<file path="src/rtl/bus_arbiter32.sv">
// bus_arbiter32: round-robin bus arbiter with bounded hold, one-cycle turnaround and registered mux select
module bus_arbiter32 #(
    parameter int MAX_HOLD = 4
) (
    input  logic        clock,
    input  logic        clear,
    input  logic [31:0] req,
    input  logic        enable,
    output logic [31:0] grant,
    output logic [4:0]  code,
    output logic        bus_valid
);
    typedef enum logic [1:0] {IDLE, GRANT, TURN} state_t;
    localparam logic [3:0] HOLD_MAX = 4'(MAX_HOLD);
    state_t      fsm_q, fsm_d;
    logic [31:0] grant_q, grant_d;
    logic [4:0]  code_q, code_d, ptr_q, ptr_d, win, idx;
    logic [3:0]  hold_q, hold_d;
    logic        valid_q, valid_d, others;
    always_comb begin
        win = ptr_q;
        idx = ptr_q;
        for (int i = 31; i >= 0; i--) begin
            idx = ptr_q + 5'(i);
            win = req[idx] ? idx : win;
        end
    end
    // code_q doubles as the owner while in GRANT
    assign others = |(req & ~(32'd1 << code_q));
    always_comb begin
        fsm_d   = fsm_q;
        grant_d = grant_q;
        code_d  = code_q;
        ptr_d   = ptr_q;
        hold_d  = hold_q;
        valid_d = valid_q;
        case (fsm_q)
            GRANT: begin
                if (!req[code_q] || (hold_q == HOLD_MAX && others)) begin
                    fsm_d   = TURN;
                    grant_d = '0;
                    valid_d = 1'b0;
                    ptr_d   = code_q + 5'd1;
                end else begin
                    hold_d = (hold_q == HOLD_MAX) ? hold_q : hold_q + 4'd1;
                end
            end
            default: begin
                if (enable && |req) begin
                    fsm_d   = GRANT;
                    grant_d = 32'd1 << win;
                    code_d  = win;
                    valid_d = 1'b1;
                    hold_d  = 4'd1;
                end else begin
                    fsm_d   = IDLE;
                    grant_d = '0;
                    code_d  = '0;
                    valid_d = 1'b0;
                    hold_d  = '0;
                end
            end
        endcase
    end
    always_ff @(posedge clock or posedge clear) begin
        if (clear) begin
            fsm_q   <= IDLE;
            grant_q <= '0;
            code_q  <= '0;
            ptr_q   <= '0;
            hold_q  <= '0;
            valid_q <= 1'b0;
        end else begin
            fsm_q   <= fsm_d;
            grant_q <= grant_d;
            code_q  <= code_d;
            ptr_q   <= ptr_d;
            hold_q  <= hold_d;
            valid_q <= valid_d;
        end
    end
    assign grant     = grant_q;
    assign code      = code_q;
    assign bus_valid = valid_q;
endmodule

</file>
<file path="config.mk">
export PLATFORM = ihp-sg13g2
export DESIGN_NAME = bus_arbiter32
export DESIGN_NICKNAME = d
export VERILOG_FILES = /design/src/rtl/bus_arbiter32.sv
export SDC_FILE = /design/constraint.sdc
export NUM_CORES = 1
export LEC_CHECK = 0
export BUFFER_PORTS_ARGS = -buffer_cell sg13g2_buf_2
export CAP_MARGIN = 15
export CORE_AREA = 22 22 294 270
export CTS_CLUSTER_SIZE = 6
export DETAILED_ROUTE_END_ITERATION = 10
export DIE_AREA = 0 0 316 292
export GPL_ROUTABILITY_DRIVEN = 0
export PLACE_DENSITY = 0.55
export SKIP_LAST_GASP = 1
export SLEW_MARGIN = 10
export SYNTH_ARGS = -nofsm -noshare
export SYNTH_HDL_FRONTEND = slang
export SYNTH_SLANG_ARGS = --single-unit
</file>
<file path="constraint.sdc">
create_clock -name clock -period 2.7 [get_ports clock]
set_input_delay 0.54 -clock clock [delete_from_list [all_inputs] [get_ports clock]]
set_output_delay 0.54 -clock clock [all_outputs]
set_load 0.05 [all_outputs]
</file>
==> reports/results.ini, run 1 <==
[clock_tree]
root_buffer=buf_8
cts_sinks=48
cts_buffers=9
cts_tree=built
clock_path_buffers=2
clk_latency_ns=0.18
path_clk_slew_ns=0.03
ctsHtreeMaxLevel=3

[critical_path]
worstPathArrival_ns=2.87
critPathKind=input pin to flop
path_cells=buf_2, mux4_1, buf_8, buf_1, mux4_1, mux2_1, buf_1, buf_1, inv_2, nand4_1, or4_1, a221oi_1, or4_1, buf_1, nand3_1, buf_4, o21ai_1
critPathLaunchType=input pin
crit_path_frequent_cell=buf_1
crit_required_ns=2.74
cp.buffers_inverters=8
cp_max_fo=5
crit_family=buffers and inverters
slowest_stage=mux4_1
slowest_delay_ns=0.27
end_kind=flop

[global_route]
grt_pass1_wl_um=96490
grt_max_degree=9
grt.total_usage_pct=9.039
grt_pass1_vias=13160
overflow=0
antenna_found_initial=0

[sta]
worst_pin_slew_ns=0.3403
holdWs_ns=0.2811
drv_fanout=0
fin_tns_setup_ns=-3.465
worst_slack_ns=-0.1310
final_max_slew_viol_count=0
setup_viol_count_final=34
fin_crit_ns=2.831
fin_crit_sh_pct=104.9
slew_headroom_pct=86.43
rsz0062_at_grt=yes
fmax_mhz=353.2
final_hold_viol_count=0
skew_ns=0.003723

[yosys]
synth_compound_area_share_pct=13.72
synth.mux.area_fraction_pct=31.35
yosysSeqAreaShare_pct=11.90
syn_avg_cell_area_um2=14.37
synth_top_cell_by_area=mux4_1
synth_ff_type=dfrbpq_1
mappedNetlistArea_um2=19760
yosys.area_share.simple_pct=23.37
yosys-top-cells-area=mux4_1 (23%), dfrbpq_1 (12%), mux2_1 (7.8%)
netlist.area_leader.share_pct=23.34
synth_cell_types=39
yosys_warnings=1
synth-xor-area-share_pct=2.425
synth_comb_area_leader=multiplexers
syn_nets=1410
ys_ff_latch=48
syn_inst=1375

[cells_and_area]
fillers=4321
layout_common_cells=buf_1 (528), buf_2 (158), mux4_1 (121)
multiInputGateArea_um2=14180
syn2layout_area_growth_pct=29.68
final_common_cell=buf_1
antennaDiodeCount=0
fin_area_um2=25620
finish.net_count=1983
final_layout_size_suffix_gt1_share_pct=19.22
register_area_um2=2357
utilization_pct=38.38

[power]
power.leakage_uw=2.736
pwr-share-seq_pct=7.7
power.share.clock_pct=2.7
p_per_area_nw_per_um2=622.9
switching_share_pct=46.56
power.share.combinational_pct=89.6
ir_drop_mv=21.64
power.internal_uw=8525
p_sw_uw=7430

[placement]
place.port_buffers=72
post_dp_cell_area_um2=23140
hpwl_um=55070

[routing]
metal4_length_um=3414
first_pass_iters=4
vias=13120
wirelength_metal2_um=29200
drt_wl_total_um=65790
routedWlPerCell_um=33.81
highest_layer=Metal5
drt-initial-drc-count=1012
ant_nets=0
dr_wl_metal3_um=33040
via_per_inst=6.739
drc=0

[floorplanning]
start_util_pct=29.59
coreArea_um2=66750
num_rows=65
tap-cell-count=0
die_area_um2=92270
die_w_um=316
io_pins=73
die_y_um=292

[outcome]
violations=negative setup slack
status=finished with violations

[worst_hold_path]
hold_class=flop to flop

[job]
maxCapViolations=0

==> worst paths after layout <==
check                                       from                     to  slack, ns  cells past startpoint
setup reg to reg            ptr_q[1]$_DFFE_PP0P_  grant[26]$_DFFE_PP0P_      -0.09                     18
setup / recovery                          req[6]  grant[26]$_DFFE_PP0P_      -0.13                     17
hold / removal             grant[18]$_DFFE_PP0P_  grant[18]$_DFFE_PP0P_       0.28                      2
max in group asynchronous                  clear   fsm_q[1]$_DFFE_PP0P_       1.51                      4
hold reg to reg            grant[18]$_DFFE_PP0P_  grant[18]$_DFFE_PP0P_       0.28                      2
min in group asynchronous                  clear  grant[25]$_DFFE_PP0P_       0.73                      2
==> metal layers <==
layer   global-route usage [%]  up-vias
Metal5                 0.03731        -
Metal4                  0.1157       10
Metal3                   16.67      554
Metal2                   19.54     6295
Metal1                       -     6256
==> cell families (layout without fill, tap and decap cells) <==
kind of cell,after synthesis,after routing
buffers and inverters,324,895
AND/OR/NAND/NOR,498,498
flip-flops,48,48
multiplexers,208,208
XOR/XNOR,33,33
AO/OA/AOI/OAI,264,264
==> cells in the mapped netlist (43+ instances only) <==
master      n
o21ai_1   102
nor3_1     46
nor2_1     83
buf_2     111
nand2_1    88
a21oi_1    72
dfrbpq_1   48
inv_1      53
nand3_1    47
mux2_1     85
buf_1      81
buf_4      43
mux4_1    121
==> power groups by stage <==
stage	sequential [uW]	clock [uW]	combinational, uW
global route	1240	450	15100
CTS	1230	426	13500
global placement	1230	0	12500
finish	1230	424	14300
detailed placement	1230	0	12600
floorplan	1310	0	8630
==> stage by stage <==
step           setup slack [ns]  total power [uW]  std cells
6_report                -0.1310             15960       1946
3_5_place_dp            -0.4923             13840       1830
2_1_floorplan          0.001062              9944       1375
5_1_grt                 -0.2919             16840       1946
3_3_place_gp            -0.4397             13760       1830
4_1_cts                -0.07873             15130       1925
==> worst min-delay path, cell delays in order, from the launching register on <==
cell	delay, ns
dfrbpq_1	0.17
nand2_1	0.04
o21ai_1	0.04
==> registers in the layout (all words and copies together), names as in the netlist <==
register  count
ptr_q         5
hold_q        4
fsm_q         2
code          5
grant        32
==> repair_timing <==
| item | in CTS | in global routing |
|---|---|---|
| endpoints found under the hold margin | 0 | 0 |
| setup buffers | 90 | 24 |
| gates resized for setup | 152 | 44 |
| pin swaps | 63 | 44 |
| hold buffers | 0 | 0 |
| setup endpoints to repair | 35 | 37 |
==> cell type report <==
class | instances | share of cell area, %
multi-input combinational | 1003 | 55.35
timing repair buffer | 828 | 33.31
sequential | 48 | 9.200
inverter | 58 | 1.317
clock buffer | 9 | 0.8286
Note: power is estimated with default switching activity, not from simulation.
==> run 2, diff against run 1 <==
--- a/config.mk
+++ b/config.mk
@@ -7,10 +7,10 @@
 export LEC_CHECK = 0
 export BUFFER_PORTS_ARGS = -buffer_cell sg13g2_buf_2
 export CAP_MARGIN = 15
-export CORE_AREA = 22 22 294 270
+export CORE_AREA = 17 17 289 265
 export CTS_CLUSTER_SIZE = 6
 export DETAILED_ROUTE_END_ITERATION = 10
-export DIE_AREA = 0 0 316 292
+export DIE_AREA = 0 0 306 282
 export GPL_ROUTABILITY_DRIVEN = 0
 export PLACE_DENSITY = 0.55
 export SKIP_LAST_GASP = 1
==> reports/results.ini, run 2 (same netlist as run 1, synthesis figures left out) <==
[power]
power.share.clock_pct=2.6  ; about the same
p_per_area_nw_per_um2=637.0  ; +2.3%
switching_share_pct=46.47  ; -0.089 points
power.leakage_uw=2.755  ; +0.71%
ir_drop_mv=17.59  ; -19%
pwr-share-seq_pct=7.7  ; about the same
power.share.combinational_pct=89.7  ; about the same
power.internal_uw=8493  ; -0.38%
p_sw_uw=7376  ; -0.73%

[routing]
drc=0  ; unchanged
via_per_inst=6.770  ; +0.46%
ant_nets=0  ; unchanged
routedWlPerCell_um=33.92  ; +0.31%
first_pass_iters=5  ; +1
drt-initial-drc-count=934  ; -7.7%
vias=12950  ; -1.3%
drt_wl_total_um=64850  ; -1.4%

[floorplanning]
start_util_pct=29.59  ; unchanged
die_area_um2=86290  ; -6.5%
tap-cell-count=0  ; unchanged
io_pins=73  ; unchanged
num_rows=65  ; unchanged
die_w_um=306  ; -3.2%
die_y_um=282  ; -3.4%
coreArea_um2=66750  ; unchanged

[critical_path]
worstPathArrival_ns=2.93  ; +0.06 ns
crit_required_ns=2.74  ; about the same
critPathKind=input pin to flop
startpoint=req[8]
critPathLaunchType=input pin
end_kind=flop
rr_startpoint=ptr_q[0]$_DFFE_PP0P_
cp_max_fo=7  ; +2

[clock_tree]
path_clk_slew_ns=0.03  ; about the same
ctsHoldBuffers=0  ; unchanged
cts_tree=built
clock_path_buffers=2  ; unchanged
clk_latency_ns=0.17  ; about the same
ctsHtreeMaxLevel=3  ; unchanged
cts_buffers=9  ; unchanged
cts_sinks=48  ; unchanged
root_buffer=buf_8

[global_route]
grt_max_degree=9  ; unchanged
grt_pass1_wl_um=95310  ; -1.2%
overflow=0  ; unchanged
antenna_found_initial=0  ; unchanged
grt_pass1_vias=13120  ; -0.29%
grt.total_usage_pct=9.448  ; +0.41 points

[cells_and_area]
final_layout_size_suffix_gt1_share_pct=18.83  ; -0.39 points
layout_common_cells=buf_1 (508), buf_2 (170), mux4_1 (121)
fillers=4394  ; +1.7%
antennaDiodeCount=0  ; unchanged
syn2layout_area_growth_pct=26.13
fin_area_um2=24920  ; -2.7%
stdcell_count=1912  ; -1.7%
finish.net_count=1949  ; -1.7%
final_common_cell=buf_1
largest_reg_flops=32  ; unchanged

[job]
maxCapViolations=0  ; unchanged

[sta]
slew_headroom_pct=85.44  ; -0.99 points
rsz0062_at_grt=yes
worst_pin_slew_ns=0.3651  ; +0.02471 ns
final_max_slew_viol_count=0  ; unchanged
final_hold_viol_count=0  ; unchanged
fin_crit_ns=2.891  ; +0.05993 ns
setup_viol_count_final=36  ; +5.9%
holdWs_ns=0.2807  ; -0.0004280 ns
fin_crit_sh_pct=107.1  ; +2.2 points
skew_ns=0.001647  ; -0.002076 ns
fmax_mhz=345.9  ; -2.1%
drv_fanout=0  ; unchanged
fin_tns_setup_ns=-4.911  ; -1.446 ns
worst_slack_ns=-0.1909  ; -0.05993 ns

[outcome]
violations=negative setup slack
status=finished with violations

[placement]
hpwl_um=54670  ; -0.72%
post_dp_cell_area_um2=22900  ; -1.1%
place_ws_ns=-0.4377  ; +0.05463 ns
dp_cells=1796  ; -1.9%
place.port_buffers=72  ; unchanged

[worst_hold_path]
hold_class=flop to flop
hold_start=grant[14]$_DFFE_PP0P_

-- run 2: cell count changes in the layout (fill, tap and decap cells not counted), sizes merged --
cell,previous run,this run
buf,837,803
-- run 2: cell type report --
class / instances / area (um^2) / share of cell area [%]
multi-input combinational: 1003 / 14200 / 56.97
timing repair buffer: 794 / 7829 / 31.42
sequential: 48 / 2355 / 9.452
inverter: 58 / 324.8 / 1.303
clock buffer: 9 / 212.3 / 0.8520
-- run 2: worst paths after layout --
check / to / slack [ns] / depth (start not counted)
max in group asynchronous: fsm_q[0]$_DFFE_PP0P_ / 1.37 / 5
hold / removal: grant[14]$_DFFE_PP0P_ / 0.28 / 2
min in group asynchronous: grant[3]$_DFFE_PP0P_ / 0.68 / 2
setup / recovery: grant[6]$_DFFE_PP0P_ / -0.19 / 18
hold reg to reg: grant[14]$_DFFE_PP0P_ / 0.28 / 2
setup reg to reg: grant[20]$_DFFE_PP0P_ / -0.16 / 19
-- run 2: power by group through the flow --
stage / clock (uW) / sequential (uW) / combinational, uW
after floorplan: 0 / 1310 / 8630
after global placement: 0 / 1220 / 12500
after detailed placement: 0 / 1220 / 12600
after CTS: 418 / 1220 / 13500
after global routing: 444 / 1230 / 15100
final: 416 / 1220 / 14200
-- run 2: critical path, cell delays in order --
cell      delay [ns]
buf_2           0.11
buf_8           0.10
buf_2           0.09
inv_1           0.10
or2_1           0.12
a21o_1          0.10
nand3_1         0.15
buf_1           0.11
or4_1           0.20
buf_8           0.11
mux2_1          0.12
mux2_1          0.13
nor4_2          0.13
a221oi_1        0.10
or4_1           0.32
buf_1           0.10
or3_1           0.17
o21ai_1         0.11
-- run 2: timing repair --
item                                    in CTS  in global routing
pin swaps                                   47                 43
endpoints found under the setup margin      37                 37
resized for setup                           92                 45
setup buffers                               86                 30
endpoints found under the hold margin        0                  0
-- run 2: per-layer routing --
| metal | global-route usage, % | routed length (um) | vias to the layer above |
|---|---|---|---|
| Metal1 | - | - | 6196 |
| Metal3 | 17.63 | 32790 | 573 |
| Metal4 | 0.2488 | 3574 | 13 |
| Metal5 | 0.007924 | 123 | - |
| Metal2 | 20.06 | 28360 | 6163 |
-- run 2: stage by stage --
stage / total power, uW / util (%)
after floorplan: 9944 / -
after global placement: 13700 / 34.29
after detailed placement: 13790 / 34.30
after CTS: 15130 / 36.71
after global routing: 16770 / 37.33
final: 15870 / 37.33
